File: src/rtl/bsram_arbiter_pkg.sv
// Shared definitions for the BSRAM arbiter: the default word and address sizes
// used with the BSRAM, and the RUN/CLEAR state encoding.
package bsram_arbiter_pkg;

   localparam int BSRAM_DATA_WIDTH = 32;
   localparam int BSRAM_ADDR_WIDTH = 8;

   typedef enum logic {
      RUN   = 1'b0,
      CLEAR = 1'b1
   } state_e;

endpackage

File: src/rtl/bsram_arbiter_rr_arbiter2.sv
// Two-input round-robin arbiter. Produces one-hot combinational grants and
// remembers which port won most recently, so contention alternates.
module rr_arbiter2
   import bsram_arbiter_pkg::*;
(
   input  logic clock,
   input  logic reset,
   input  logic en,
   input  logic req0,
   input  logic req1,
   output logic gnt0,
   output logic gnt1
);

   logic last_q, last_d;

   always_comb begin
      gnt0 = 1'b0;
      gnt1 = 1'b0;
      if (en) begin
         if (req0 && req1) begin
            gnt0 = last_q;
            gnt1 = ~last_q;
         end else begin
            gnt0 = req0;
            gnt1 = req1;
         end
      end
      // The winner is remembered only on cycles where a grant is issued.
      last_d = last_q;
      if (gnt0)
         last_d = 1'b0;
      else if (gnt1)
         last_d = 1'b1;
   end

   always_ff @(posedge clock or negedge reset) begin
      if (!reset)
         last_q <= 1'b1;
      else
         last_q <= last_d;
   end

endmodule

File: src/rtl/bsram_arbiter.sv
// Shares one BSRAM between instruction fetch (port 0) and data access (port 1),
// one access per cycle, and zero-fills the whole memory on a clear pulse.
module bsram_arbiter
   import bsram_arbiter_pkg::*;
#(
   parameter int CORE       = 0,
   parameter int DATA_WIDTH = BSRAM_DATA_WIDTH,
   parameter int ADDR_WIDTH = BSRAM_ADDR_WIDTH
) (
   input  logic                  clock,
   input  logic                  reset,
   input  logic                  clear,
   output logic                  busy,
   input  logic                  req0,
   input  logic                  req1,
   input  logic                  we0,
   input  logic                  we1,
   input  logic [ADDR_WIDTH-1:0] addr0,
   input  logic [ADDR_WIDTH-1:0] addr1,
   input  logic [DATA_WIDTH-1:0] wdata0,
   input  logic [DATA_WIDTH-1:0] wdata1,
   output logic                  gnt0,
   output logic                  gnt1,
   output logic                  rvalid0,
   output logic                  rvalid1,
   output logic [DATA_WIDTH-1:0] rdata0,
   output logic [DATA_WIDTH-1:0] rdata1,
   output logic                  mem_readEnable,
   output logic [ADDR_WIDTH-1:0] mem_readAddress,
   input  logic [DATA_WIDTH-1:0] mem_readData,
   output logic                  mem_writeEnable,
   output logic [ADDR_WIDTH-1:0] mem_writeAddress,
   output logic [DATA_WIDTH-1:0] mem_writeData,
   input  logic                  report
);

   state_e                state_q, state_d;
   logic [ADDR_WIDTH-1:0] cnt_q, cnt_d;
   logic                  rvalid0_q, rvalid0_d, rvalid1_q, rvalid1_d;
   logic [DATA_WIDTH-1:0] rdata0_q, rdata0_d, rdata1_q, rdata1_d;
   logic [31:0]           cycle_q, cycle_d;
   logic                  arb_en, rd0, rd1;

   // Grants are held off during CLEAR and while reset is asserted.
   assign arb_en = (state_q == RUN) && reset;

   rr_arbiter2 u_arb (
      .clock (clock),
      .reset (reset),
      .en    (arb_en),
      .req0  (req0),
      .req1  (req1),
      .gnt0  (gnt0),
      .gnt1  (gnt1)
   );

   assign rd0 = gnt0 && !we0;
   assign rd1 = gnt1 && !we1;

   always_comb begin
      state_d          = state_q;
      cnt_d            = cnt_q;
      cycle_d          = cycle_q + 32'd1;
      rvalid0_d        = rd0;
      rvalid1_d        = rd1;
      rdata0_d         = rd0 ? mem_readData : rdata0_q;
      rdata1_d         = rd1 ? mem_readData : rdata1_q;
      mem_readEnable   = 1'b0;
      mem_readAddress  = '0;
      mem_writeEnable  = 1'b0;
      mem_writeAddress = '0;
      mem_writeData    = '0;
      case (state_q)
         RUN: begin
            if (gnt0) begin
               mem_readEnable   = !we0;
               mem_readAddress  = we0 ? '0 : addr0;
               mem_writeEnable  = we0;
               mem_writeAddress = we0 ? addr0 : '0;
               mem_writeData    = we0 ? wdata0 : '0;
            end else if (gnt1) begin
               mem_readEnable   = !we1;
               mem_readAddress  = we1 ? '0 : addr1;
               mem_writeEnable  = we1;
               mem_writeAddress = we1 ? addr1 : '0;
               mem_writeData    = we1 ? wdata1 : '0;
            end
            if (clear) begin
               state_d = CLEAR;
               cnt_d   = '0;
            end
         end
         CLEAR: begin
            mem_writeEnable  = 1'b1;
            mem_writeAddress = cnt_q;
            cnt_d            = cnt_q + 1'b1;
            // Single pass: stop after the last address instead of wrapping.
            if (cnt_q == '1) begin
               state_d = RUN;
               cnt_d   = '0;
            end
         end
         default: state_d = RUN;
      endcase
   end

   always_ff @(posedge clock or negedge reset) begin
      if (!reset) begin
         state_q   <= RUN;
         cnt_q     <= '0;
         cycle_q   <= '0;
         rvalid0_q <= 1'b0;
         rvalid1_q <= 1'b0;
         rdata0_q  <= '0;
         rdata1_q  <= '0;
      end else begin
         state_q   <= state_d;
         cnt_q     <= cnt_d;
         cycle_q   <= cycle_d;
         rvalid0_q <= rvalid0_d;
         rvalid1_q <= rvalid1_d;
         rdata0_q  <= rdata0_d;
         rdata1_q  <= rdata1_d;
      end
   end

   assign busy    = (state_q == CLEAR);
   assign rvalid0 = rvalid0_q;
   assign rvalid1 = rvalid1_q;
   assign rdata0  = rdata0_q;
   assign rdata1  = rdata1_q;

`ifndef SYNTHESIS
   always @(posedge clock) begin
      if (reset && report)
         $display("[core %0d] cycle %0d state %s req %b%b gnt %b%b cnt %0d",
                  CORE, cycle_q, (state_q == CLEAR) ? "CLEAR" : "RUN",
                  req1, req0, gnt1, gnt0, cnt_q);
   end
`endif

endmodule
File: config.mk
export PLATFORM = ihp-sg13g2
export DESIGN_NAME = bsram_arbiter
export DESIGN_NICKNAME = d
export VERILOG_FILES = /design/src/rtl/bsram_arbiter_pkg.sv /design/src/rtl/bsram_arbiter_rr_arbiter2.sv /design/src/rtl/bsram_arbiter.sv
export SDC_FILE = /design/constraint.sdc
export NUM_CORES = 1
export LEC_CHECK = 0
export BUFFER_PORTS_ARGS = -buffer_cell sg13g2_buf_2
export CORE_UTILIZATION = 48
export CTS_CLUSTER_SIZE = 7
export DETAILED_ROUTE_END_ITERATION = 12
export GPL_ROUTABILITY_DRIVEN = 0
export PLACE_DENSITY = 0.89
export SYNTH_ARGS = -nofsm -noshare
export SYNTH_HDL_FRONTEND = slang
export SYNTH_HIERARCHICAL = 1
export SYNTH_SLANG_ARGS = --single-unit
File: constraint.sdc
create_clock -name clock -period 4.4 [get_ports clock]
set_clock_uncertainty 0.2 [all_clocks]
set_input_delay 0.66 -clock clock [delete_from_list [all_inputs] [get_ports clock]]
set_output_delay 0.66 -clock clock [all_outputs]
set_load 0.02 [all_outputs]
File: ihp-sg13g2_excerpts/config.mk
# Excerpt of ihp-sg13g2/config.mk
# A value set with ?= is a default, which the design's own settings replace.
export DONT_USE_CELLS += \
sg13g2_lgcp_1 \
sg13g2_sighold \
sg13g2_slgcp_1 \
sg13g2_dfrbp_2
export IO_PLACER_V ?= Metal2
export IO_PLACER_H ?= Metal3
export CORE_MARGIN ?= 17.5
export PLACE_DENSITY ?= 0.65
export MIN_ROUTING_LAYER    ?= Metal2
export MAX_ROUTING_LAYER    ?= Metal5
File: ihp-sg13g2_excerpts/tech.lef
# Excerpt of ihp-sg13g2/lef/sg13g2_tech.lef
LAYER Metal2
  TYPE ROUTING ;
  DIRECTION VERTICAL ;
  PITCH 0.48 ;
  WIDTH 0.20 ;
END Metal2
LAYER Metal3
  TYPE ROUTING ;
  DIRECTION HORIZONTAL ;
  PITCH 0.42 ;
  WIDTH 0.20 ;
END Metal3
LAYER Metal4
  TYPE ROUTING ;
  DIRECTION VERTICAL ;
  PITCH 0.48 ;
  WIDTH 0.20 ;
END Metal4
LAYER Metal5
  TYPE ROUTING ;
  DIRECTION HORIZONTAL ;
  PITCH 0.42 ;
  WIDTH 0.20 ;
END Metal5
# Excerpt of ihp-sg13g2/lef/sg13g2_stdcell.lef
SITE CoreSite
  CLASS CORE ;
  SIZE 0.48 BY 3.78 ;
END CoreSite
File: ihp-sg13g2_excerpts/setRC.tcl
# Excerpt of ihp-sg13g2/setRC.tcl
# kohm/um and pF/um, for estimates until the routed wires are extracted.
set_layer_rc -layer Metal2 -resistance 2.53519E-03 -capacitance 1.69121E-04
set_layer_rc -layer Metal3 -resistance 1.54329E-03 -capacitance 1.82832E-04
set_layer_rc -layer Metal4 -resistance 6.31424E-04 -capacitance 1.66454E-04
set_layer_rc -layer Metal5 -resistance 6.84051E-04 -capacitance 8.57431E-05
set_wire_rc -signal -resistance 2.07259E-03 -capacitance 1.73072E-04
set_wire_rc -clock -resistance 2.48603E-03 -capacitance 1.44812E-04
File: ihp-sg13g2_excerpts/cells.lib
/* Excerpt of the cell library that the flow read, with its values unchanged. Cells: for some kinds
   of gate, the type with the most total area after synthesis of the first run. It also covers part
   of the worst setup path after synthesis of the first run. Delay tables are given for some arcs of
   that path, cut to the rows and columns near its slews and loads. Everything else is left out. */
/* ihp-sg13g2/lib/sg13g2_stdcell_typ_1p20V_25C.lib */
library (sg13g2_stdcell_typ_1p20V_25C) {
  delay_model : table_lookup;
  capacitive_load_unit (1,pf);
  leakage_power_unit : "1pW";
  time_unit : "1ns";
  voltage_unit : "1V";
  nom_temperature : 25;
  nom_voltage : 1.2;
  operating_conditions (sg13g2_stdcell_typ_1p20V_25C) {
    process : 1;
    temperature : 25;
    voltage : 1.2;
  }
  lu_table_template (TIMING_DELAY_7x7ds1) {
    variable_1 : input_net_transition;
    variable_2 : total_output_net_capacitance;
  }
  cell (sg13g2_a21oi_1) {
    area : 9.072;
    cell_leakage_power : 114.477;
    pin (Y) {
      direction : "output";
      function : "!((A1*A2)+B1)";
      max_capacitance : 0.3;
      timing () {
        related_pin : "A1";
        timing_sense : negative_unate;
        timing_type : combinational;
        cell_rise (TIMING_DELAY_7x7ds1) {
          index_1 ("0.0186, 0.0966");
          index_2 ("0.001, 0.0234, 0.039");
          values ( \
            "0.0469102, 0.178703, 0.268736", \
            "0.0726478, 0.211162, 0.301619" \
          );
        }
      }
    }
    pin (A1) {
      direction : "input";
      capacitance : 0.00301392;
    }
    pin (A2) {
      direction : "input";
      capacitance : 0.00304949;
    }
    pin (B1) {
      direction : "input";
      capacitance : 0.00287829;
    }
  }
  cell (sg13g2_and2_1) {
    area : 9.072;
    pin (X) {
      direction : "output";
      function : "(A*B)";
      max_capacitance : 0.3;
      timing () {
        related_pin : "A";
        timing_sense : positive_unate;
        timing_type : combinational;
        cell_rise (TIMING_DELAY_7x7ds1) {
          index_1 ("0.0186, 0.0966");
          index_2 ("0.001, 0.0234");
          values ( \
            "0.0662975, 0.135082", \
            "0.0984872, 0.168245" \
          );
        }
      }
    }
    pin (A) {
      direction : "input";
      capacitance : 0.00254256;
    }
    pin (B) {
      direction : "input";
      capacitance : 0.00253612;
    }
  }
  cell (sg13g2_buf_4) {
    area : 14.5152;
    pin (X) {
      direction : "output";
      function : "A";
      max_capacitance : 1.2;
      timing () {
        related_pin : "A";
        timing_sense : positive_unate;
        timing_type : combinational;
        cell_rise (TIMING_DELAY_7x7ds1) {
          index_1 ("0.0186, 0.0966");
          index_2 ("0.001, 0.0936, 0.156");
          values ( \
            "0.0708627, 0.146472, 0.190494", \
            "0.112562, 0.189354, 0.233147" \
          );
        }
      }
    }
    pin (A) {
      direction : "input";
      capacitance : 0.00370215;
    }
  }
  cell (sg13g2_dfrbpq_1) {
    area : 48.9888;
    cell_leakage_power : 510.516;
    pin (Q) {
      direction : "output";
      function : "IQ";
      max_capacitance : 0.3;
    }
    pin (CLK) {
      direction : "input";
      capacitance : 0.00276968;
    }
    pin (D) {
      direction : "input";
      capacitance : 0.00141962;
    }
    pin (RESET_B) {
      direction : "input";
      capacitance : 0.00508666;
    }
    ff (IQ,IQN) {
      clear : "RESET_B'";
      clocked_on : "CLK";
      next_state : "D";
    }
  }
  cell (sg13g2_mux2_1) {
    area : 18.144;
    cell_leakage_power : 246.339;
    pin (X) {
      direction : "output";
      function : "(!S*A0)+(S*A1)";
      max_capacitance : 0.3;
    }
    pin (A0) {
      direction : "input";
      capacitance : 0.00278055;
    }
    pin (A1) {
      direction : "input";
      capacitance : 0.00288461;
    }
    pin (S) {
      direction : "input";
      capacitance : 0.00505031;
    }
  }
  cell (sg13g2_nand2_1) {
    area : 7.2576;
    cell_leakage_power : 81.2456;
    pin (Y) {
      direction : "output";
      function : "!(A*B)";
      max_capacitance : 0.3;
      timing () {
        related_pin : "B";
        timing_sense : negative_unate;
        timing_type : combinational;
        cell_fall (TIMING_DELAY_7x7ds1) {
          index_1 ("0.0186, 0.0966");
          index_2 ("0.001, 0.0234, 0.039");
          values ( \
            "0.0350609, 0.128175, 0.191859", \
            "0.0596944, 0.16506, 0.229528" \
          );
        }
      }
    }
    pin (A) {
      direction : "input";
      capacitance : 0.00288593;
    }
    pin (B) {
      direction : "input";
      capacitance : 0.00297812;
    }
  }
  cell (sg13g2_nor2b_1) {
    area : 9.072;
    pin (Y) {
      direction : "output";
      function : "!(A+!B_N)";
      max_capacitance : 0.3;
      timing () {
        related_pin : "B_N";
        timing_sense : positive_unate;
        timing_type : combinational;
        cell_rise (TIMING_DELAY_7x7ds1) {
          index_1 ("0.0186, 0.0966, 0.174");
          index_2 ("0.001, 0.0234");
          values ( \
            "0.0718906, 0.203199", \
            "0.105429, 0.236985", \
            "0.126989, 0.258726" \
          );
        }
      }
    }
    pin (A) {
      direction : "input";
      capacitance : 0.00292348;
    }
    pin (B_N) {
      direction : "input";
      capacitance : 0.00226593;
    }
  }
}
# [After elaboration in Yosys (flattened, before gate mapping)]
# Cells that the tools add are included.
[classes] add_sub_neg=1 eq_ne=2 muxes=33 bitwise=2 n_reduce_logical=7
[ops] operator="2-to-1 mux 32 bit" count=5
[ops] operator="2-to-1 mux 8 bit" count=11
[ops] operator="case mux 8 bit (2 select lines)" count=2
[ops] operator="2-to-1 mux 1 bit" count=13
[ops] operator="adder 8 x 1 -> 8 bit, second input constant" count=1
[ops] operator="equality test 8 bit, second input constant" count=1
[ops] operator="logical AND 1 bit" count=4
[ops] operator="case mux 1 bit (2 select lines)" count=2
[ops] operator="zero test 1 bit" count=2
[ops] operator="!= test 2 bit, second input constant" count=1
[ops] operator="inverter 1 bit" count=2
[ops] operator="nonzero test 2 bit" count=1
[word_totals] regBits=76 in_bits=120 word_cells=52

# [Logic depth before layout (Yosys ltp)]
# Gate-level depths: netlist of the first run.
[logic_depth] ltp_word=6 mapped_depth=13 mapped_depth_nobuf=7

# [Hierarchy]
# The synthesis of the first run kept the hierarchy.
[modules_own_cells] module="bsram_arbiter" instances=1 cells_per_inst=410 area_per_inst_um2=7333.8 seq_area_each_um2=3674.2
[modules_own_cells] module="rr_arbiter2" instances=1 cells_per_inst=8 area_per_inst_um2=112.5 seq_area_each_um2=49.0

# [Least setup slack after synthesis of the first run]
# No wires, ideal clock.
[synth_path] kind="input port to output port" start="input reset" end="output mem_writeData[10]" t_arrival_ns=1.732 slack_ns=1.808 path_stages=9 n_path_buf=3 cell_sequence="nor2b_1 -> nand2_2 -> a21oi_1 -> buf_8 -> and2_1 -> buf_4 -> buf_4 -> nand2_1 -> a21oi_1"
[synth_via] word_cells_on_any_way=6
[synth_lines] item="start: declaration" line="bsram_arbiter.sv:11" rtl="input logic reset,"
[synth_lines] item="logical AND 1 bit" line="bsram_arbiter.sv:45" rtl="assign arb_en = (state_q == RUN) && reset;"
[synth_lines] item="2-to-1 mux 1 bit" line="bsram_arbiter_rr_arbiter2.sv:20" rtl="if (en) begin"
[synth_lines] item="via gnt0" line="bsram_arbiter.sv:22" rtl="output logic gnt0,"
[synth_lines] item="2-to-1 mux 32 bit" line="bsram_arbiter.sv:75" rtl="if (gnt0) begin"
[synth_lines] item="2-to-1 mux 32 bit" line="bsram_arbiter.sv:73" rtl="case (state_q)"
[synth_lines] item="end: declaration" line="bsram_arbiter.sv:33" rtl="output logic [DATA_WIDTH-1:0] mem_writeData,"
# The timed path passes the listed nets, and every way through them passes these cells.

# [Worst setup path in the final report of the first run]
[layout_path] start="input reset" end="output mem_writeData[29]"
[layout_via] elab_chain_cells=5 word_cells_on_any_way=6
[layout_rtl] item="logical AND 1 bit *" line="bsram_arbiter.sv:45"
[layout_rtl] item="via arb_en" line="bsram_arbiter.sv:42" rtl="logic arb_en, rd0, rd1;"
[layout_rtl] item="2-to-1 mux 1 bit" line="bsram_arbiter_rr_arbiter2.sv:20"
[layout_rtl] item="2-to-1 mux 32 bit" line="bsram_arbiter.sv:81" rtl="end else if (gnt1) begin"
[layout_rtl] item="2-to-1 mux 32 bit *" line="bsram_arbiter.sv:75"
[layout_rtl] item="2-to-1 mux 32 bit *" line="bsram_arbiter.sv:73"
# Mark *: on every way through the listed nets, which the timed path passes. The rest lies on a longest branch.

# [The excerpt's cells in the synthesized netlist of the first run]
[synth_cell_usage] cell="dfrbpq_1" count=76 area_um2=3723.1
[synth_cell_usage] cell="mux2_1" count=70 area_um2=1270.1
[synth_cell_usage] cell="a21oi_1" count=46 area_um2=417.3
[synth_cell_usage] cell="nand2_1" count=47 area_um2=341.1
[synth_cell_usage] cell="buf_4" count=11 area_um2=159.7
[synth_cell_usage] cell="and2_1" count=2 area_um2=18.1
[synth_cell_usage] cell="nor2b_1" count=2 area_um2=18.1
[synth_cell_usage] cell="types not in the excerpt (21)" count=164 area_um2=1498.7
[synth_cell_usage] cell="total" count=418 area_um2=7446.3

# [Worst setup path after synthesis of the first run, arc by arc]
# No wires, ideal clock.
[synth_launch] kind="input port to output port" input_arrival_ns=0.6600
[synth_path_arcs] cell="nor2b_1" pins="B_N to Y" edges="rise to rise" input_slew_ns=0.0000 fanout=3 load_cap_pF=0.0116 arc_delay_ns=0.1262
[synth_path_arcs] cell="nand2_2" pins="B to Y" edges="rise to fall" input_slew_ns=0.1177 fanout=2 load_cap_pF=0.0058 arc_delay_ns=0.0734
[synth_path_arcs] cell="a21oi_1" pins="B1 to Y" edges="fall to rise" input_slew_ns=0.0405 fanout=2 load_cap_pF=0.0287 arc_delay_ns=0.2186
[synth_path_arcs] cell="buf_8" pins="A to X" edges="rise to rise" input_slew_ns=0.2608 fanout=10 load_cap_pF=0.0277 arc_delay_ns=0.1494
[synth_path_arcs] cell="and2_1" pins="A to X" edges="rise to rise" input_slew_ns=0.0383 fanout=1 load_cap_pF=0.0039 arc_delay_ns=0.0832
[synth_path_arcs] cell="buf_4" pins="A to X" edges="rise to rise" input_slew_ns=0.0304 fanout=7 load_cap_pF=0.0240 arc_delay_ns=0.0960
[synth_path_arcs] cell="buf_4" pins="A to X" edges="rise to rise" input_slew_ns=0.0414 fanout=10 load_cap_pF=0.0310 arc_delay_ns=0.1076
[synth_path_arcs] cell="nand2_1" pins="B to Y" edges="rise to fall" input_slew_ns=0.0483 fanout=1 load_cap_pF=0.0030 arc_delay_ns=0.0534
[synth_path_arcs] cell="a21oi_1" pins="A1 to Y" edges="fall to rise" input_slew_ns=0.0329 fanout=1 load_cap_pF=0.0200 arc_delay_ns=0.1645
[synth_capture] t_arrival_ns=1.7322 required_time_ns=3.5400 slack_ns=1.8078

==> results of run 1 <==
synth_stat cells (all sizes together):
library cell / n / area share [%]
nand3b: 9 / 1.5
or2: 33 / 4.0
and4: 1 / 0.19
a22oi: 1 / 0.15
and2: 2 / 0.24
and3: 1 / 0.17
a21oi: 46 / 5.6
xor2: 2 / 0.39
a21o: 3 / 0.51
nand3: 16 / 1.9
buf: 35 / 6.3
nand4: 3 / 0.44
nor4: 1 / 0.15
or4: 1 / 0.19
mux2: 70 / 17
nor2b: 2 / 0.24
o21ai: 13 / 1.6
xnor2: 2 / 0.39
nor2: 5 / 0.49
nand2: 48 / 4.7
inv: 46 / 3.4
dfrbpq: 76 / 50
nand2b: 2 / 0.24
critical path, cell delays in order:
cell and delay, ns:
buf_2 0.10, nor2b_1 0.19, nand2_2 0.08, a21oi_1 0.22
buf_1 0.21, and2_1 0.16, buf_1 0.15, buf_1 0.18
buf_1 0.20, nand2_1 0.10, a21oi_1 0.08, buf_2 0.12
area by class of cell:
class	instances	area [um^2]	share of cell area, %
Multi-Input combinational cell	261	3000	30.3
Clock buffer	17	392	3.96
Timing Repair Buffer	285	2500	25.3
Clock inverter	4	21.8	0.220
Sequential cell	76	3720	37.7
Inverter	46	254	2.57
power by group:
group	switching, mW	internal (mW)	total [mW]
sequential	0.0613	1.08	1.15
combinational	0.174	0.162	0.336
clock	0.185	0.276	0.461
total	0.420	1.52	1.94
layer usage:
metal	wire length (um)	vias to the layer above	global-route usage (%)
Metal1	-	1981	-
Metal2	9620	1769	25.0
Metal3	10300	118	18.7
Metal4	651	4	0.0177
Metal5	77	-	0
cell usage in the layout (no fill, tap or decap), types with 2 or more instances in the layout:
| cell | synthesis | routed |
|---|---|---|
| xnor2_1 | 2 | 2 |
| nand3b_1 | 9 | 9 |
| and2_1 | 2 | 2 |
| nor2b_1 | 2 | 2 |
| inv_2 | 2 | 2 |
| nor2_1 | 5 | 5 |
| dfrbpq_1 | 76 | 76 |
| nand4_1 | 3 | 3 |
| a21o_1 | 3 | 3 |
| o21ai_1 | 13 | 13 |
| inv_1 | 44 | 48 |
| or2_1 | 33 | 33 |
| buf_8 | 7 | 16 |
| nand2_1 | 47 | 47 |
| nand2b_1 | 2 | 2 |
| buf_2 | 12 | 237 |
| nand3_1 | 16 | 16 |
| xor2_1 | 2 | 2 |
| a21oi_1 | 46 | 46 |
| buf_1 | 5 | 48 |
| mux2_1 | 70 | 70 |
flip-flops by register name (all words and copies together), names as in the netlist:
name,flops
rvalid1,1
rdata1,32
rvalid0,1
busy,1
cnt_q,8
rdata0,32
u_arb/last_q,1
final timing paths:
| check | to | slack, ns | start | cells after the start |
|---|---|---|---|---|
| min in group asynchronous | rdata1[16] | 0.35 | reset | 1 |
| setup / recovery | mem_writeData[29] | 1.08 | reset | 12 |
| hold / removal | rdata0[29] | 0.12 | rdata0[29] | 1 |
| max in group asynchronous | cnt_q[3] | 2.88 | reset | 4 |
| setup reg to reg | rdata1[13] | 2.18 | busy | 9 |
| hold reg to reg | rdata0[29] | 0.12 | rdata0[29] | 1 |
kinds of logic (layout without fill, tap and decap cells):
group           count (synthesis)  after routing  share of synthesized area (%)
compound gates                 63             63                           7.85
xor+xnor                        4              4                          0.780
buf+inv                        81            352                           9.72
flops                          76             76                           50.0
mux                            70             70                           17.1
simple gates                  124            124                           14.6
per-stage QoR:
step           total power, mW  setup WS, ns  hold slack, ns
6_report                  1.94          1.08           0.121
2_1_floorplan             1.35          1.81          0.0884
4_1_cts                   1.95          1.04           0.121
3_3_place_gp              1.47          1.13           0.101
5_1_grt                   2.01         0.804           0.131
3_5_place_dp              1.49          1.05           0.110
==> metrics, run 1 <==
Clock Latency Late Sink 0.33 ns; share of synthesized area occupied by flip-flops and latches 50.0%; count of pins over their slew limit 0; failing checks max-fanout violations; mean post-synth cell area 17.8 um^2; DP Area 9470 um^2; total power density per cell area 196 nW/um^2; Inserted Clock Buffers 17; total length of routed wires 20600 um; final core utilization 66.0%; placeable core region 15000 um^2; Hold Buf Count CTS 0; DRT iter0 DRCs 222; total nets after synthesis 538; Final Hold Violating Endpoints 0; HPWL Detailed between 15000 and 20000 um; Final setup violation count 0; number of cell rows 32; critical path startpoint category input port; post-synthesis instance area 7450 um^2; overall routing resource usage 10.8%; layout cell share with drive strength beyond 1 37.3%; die boundary width 160 um; peak ir drop on the vdd network 0.00314 V; setup TNS after final layout 0 ns; worst rel slew slack 89.2%; count of input and output buffers 237; Final nets 807; number of top-level design ports approximately 240; Max Cap Viol 0; setup repair after global routing missed its margin false; drt first pass iters 4; routed length per placed instance roughly 30 um; count of mapped cells out of synthesis between 400 and 500; tap cell count 0; slew at the pin with the worst max-slew slack 0.270 ns; CP Class in2out; max-fanout violation count 1; filler-free cell count of the finished design a little under 700; initial antenna violation count 0; number of global-route vias before repair 4046; Post-CTS Setup Bufs 0; Max Buffers Root-to-Sink 2; arrival time at the worst endpoint 2.46 ns; H-tree level count 4; vertical die dimension about 160 um; global-route wire length before repair 30600 um; Inst Count DP 668; result of the run finished with violations; clock tree from TritonCTS done; Required @ worst endpoint roughly 3.5 ns; Die Footprint 25500 um^2; root buffer cell buf_4; Peak Freq between 0.3 and 0.4 GHz; number of antenna repair diodes 0; post-detailed-route via-to-cell ratio around 5.6; pin count of the biggest net entering global routing 17; Reg clk slew, reported paths around 0.03 ns; Distinct cells, synth 28; number of gates given a new drive strength after cts 0; overflow left after global routing 0; class of the tightest hold or removal check reg2reg; flip-flop and latch count after synthesis 76; count of vias placed by the detailed router 3872; critical path endpoint category primary output; DRT antenna net count 0; starting utilization of the core area 49.7%; final non-filler cell area 9890 um^2; maximum net fanout on the critical path 8; TritonCTS sink count 76; remaining design rule violation count 0; Synth-to-Final Area Change 32.8%; period utilization 75.4%; P_leak 395 nW; filler cell count between 600 and 700; time the worst path needs with I/O delays and setup 3.32 ns; count of warnings emitted by yosys 4
(Power assumes the default switching activity.)
==> run 2: changes to the inputs <==
--- a/config.mk
+++ b/config.mk
@@ -6,11 +6,11 @@
 export NUM_CORES = 1
 export LEC_CHECK = 0
 export BUFFER_PORTS_ARGS = -buffer_cell sg13g2_buf_2
-export CORE_UTILIZATION = 48
+export CORE_UTILIZATION = 47
 export CTS_CLUSTER_SIZE = 7
 export DETAILED_ROUTE_END_ITERATION = 12
 export GPL_ROUTABILITY_DRIVEN = 0
-export PLACE_DENSITY = 0.89
+export PLACE_DENSITY = 0.88
 export SYNTH_ARGS = -nofsm -noshare
 export SYNTH_HDL_FRONTEND = slang
 export SYNTH_HIERARCHICAL = 1
==> constraint.sdc (replaced) <==
create_clock -name clock -period 3.1 [get_ports clock]
set_clock_uncertainty 0.2 [all_clocks]
set_input_delay 0.465 -clock clock [delete_from_list [all_inputs] [get_ports clock]]
set_output_delay 0.465 -clock clock [all_outputs]
set_load 0.02 [all_outputs]
==> metrics, run 2 (synthesis gave the netlist of run 1 again) <==
initial antenna violation count 0; setup repair after global routing missed its margin false; starting utilization of the core area 49.1%; leading cell types in the layout, fill and taps excluded 237 x buf_2, 76 x dfrbpq_1, 70 x mux2_1; number of cells on the worst hold path 1; slowest stage delay, CP 0.31 ns; CP Class reg2out; worst rel slew slack 87.0%; number of global-route vias before repair 3959; NetSw slightly below 600 uW; Required @ worst endpoint 2.43 ns; Max Cap Viol 0; critical path startpoint category register; total power density per cell area 279 nW/um^2; Reg-to-Reg Start busy; layout cell share with drive strength beyond 1 37.4%; TritonCTS sink count 76; cell-internal power approximately 2.2 mW; Final setup violation count 0; arrival time at the worst endpoint 2.10 ns; slew at the pin with the worst max-slew slack 0.326 ns; placeable core region 15200 um^2; drt first pass iters 4; period utilization 89.0%; count of vias placed by the detailed router 3773; DRT iter0 DRCs ~160; count of pins over their slew limit 0; count of input and output buffers 237; overall routing resource usage 10.2%; Final Hold Violating Endpoints 0; final core utilization around 65%; most frequent standard cell in the layout excluding fill and tap cells buf_2; failing checks max-fanout violations; number of cell rows 32; power share of the clock group between 20% and 30%; Synth-to-Final Area Change 32.6%; crit-path most repeated cell a21oi_1; post-detailed-route via-to-cell ratio 5.49; number of cell instances on the worst register-to-register path 7; pin count of the biggest net entering global routing 17; H-tree level count 4; class of the tightest hold or removal check reg2reg; register share of total power around 59%; die boundary width 161 um; total power of the final layout approximately 2.8 mW; overflow left after global routing 0; HPWL Detailed 16600 um; time the worst path needs with I/O delays and setup 2.76 ns; Die Footprint 25900 um^2; remaining design rule violation count 0; Max Buffers Root-to-Sink 2; root buffer cell buf_4; result of the run finished with violations; Inserted Clock Buffers 17; share of power burned in combinational logic 17.3%; number of antenna repair diodes 0; Sw Share 21.5%; clock tree from TritonCTS done; Final nets ~810; routed length per placed instance 29.1 um; critical path endpoint category primary output; Hold Buf Count CTS 0; total length of routed wires between 15000 and 20000 um; WHS 0.116 ns; Reg clk slew, reported paths 0.03 ns; highest-delay cell along the critical path nand2b_1; cells traversed along the worst timing path nor2b_1, nand2_2, a21oi_1, nand2b_1, inv_2, buf_1, nand2_1, a21oi_1, buf_2; number of gates given a new drive strength after cts 0; Peak Freq 0.362 GHz; startpoint of the most critical setup path busy; global-route wire length before repair 29500 um; DRT antenna net count 0; startpoint of the worst hold path rdata0[16]; peak ir drop on the vdd network 0.00416 V; setup TNS after final layout 0 ns; Post-CTS Setup Bufs 0; Clock Latency Late Sink 0.33 ns; number of top-level design ports 239; maximum net fanout on the critical path 8; P_leak a little over 400 nW; max-fanout violation count 1; tap cell count 0; vertical die dimension about 160 um
[run 2: cell count changes in the layout (fill, tap and decap cells not counted), sizes merged]
| cell | before | now |
|---|---|---|
| buf | 302 | 300 |
[run 2: layer usage]
layer / wire length (um) / share of wire (%) / global-route usage [%]
Metal2: 9420 / 47 / 22.7
Metal3: 10300 / 52 / 18.5
Metal4: 211 / 1.1 / 0
Metal5: 0 / 0 / 0
[run 2: critical path, delay by kind of cell, from the launching register on]
kind                   cells  cell delay [ns]
AOI/OAI and AO/OA          2             0.39
and+or+nand+nor            4             0.65
buffers and inverters      3             0.50
DFF                        1             0.23
[run 2: path summary, 6_finish.rpt]
kind                                           end  slack (ns)
worst max-delay path            mem_readAddress[1]        0.34
worst min-delay path                    rdata0[16]        0.12
worst max register to register          rdata1[10]        1.08
worst min register to register          rdata0[16]        0.12
max in group asynchronous                 cnt_q[5]        1.61
min in group asynchronous               rdata1[12]        0.35
[run 2: metrics by stage]
step / setup slack, ns / cells / instance area [um^2]
floorplan: 0.843 / 418 / 7450
global placement: 0.433 / 666 / 9460
detailed placement: 0.339 / 666 / 9460
CTS: 0.313 / 687 / 9870
global route: 0.113 / 687 / 9870
finish: 0.340 / 687 / 9870
[run 2: area by class of cell]
| cell class | count | area (um^2) |
|---|---|---|
| clock buffers | 17 | 392 |
| clock inverters | 4 | 21.8 |
| fillers | 714 | 5280 |
| inverters | 46 | 254 |
| multi-input cells | 261 | 3000 |
| flip-flops and latches | 76 | 3720 |
| repair buffers | 283 | 2480 |
[run 2: power groups by stage]
stage | clock, mW | combinational (mW) | sequential (mW)
final | 0.650 | 0.476 | 1.63
after global routing | 0.705 | 0.513 | 1.64
after CTS | 0.658 | 0.478 | 1.63
after detailed placement | 0 | 0.476 | 1.64
after global placement | 0 | 0.461 | 1.63
after floorplan | 0 | 0.262 | 1.65
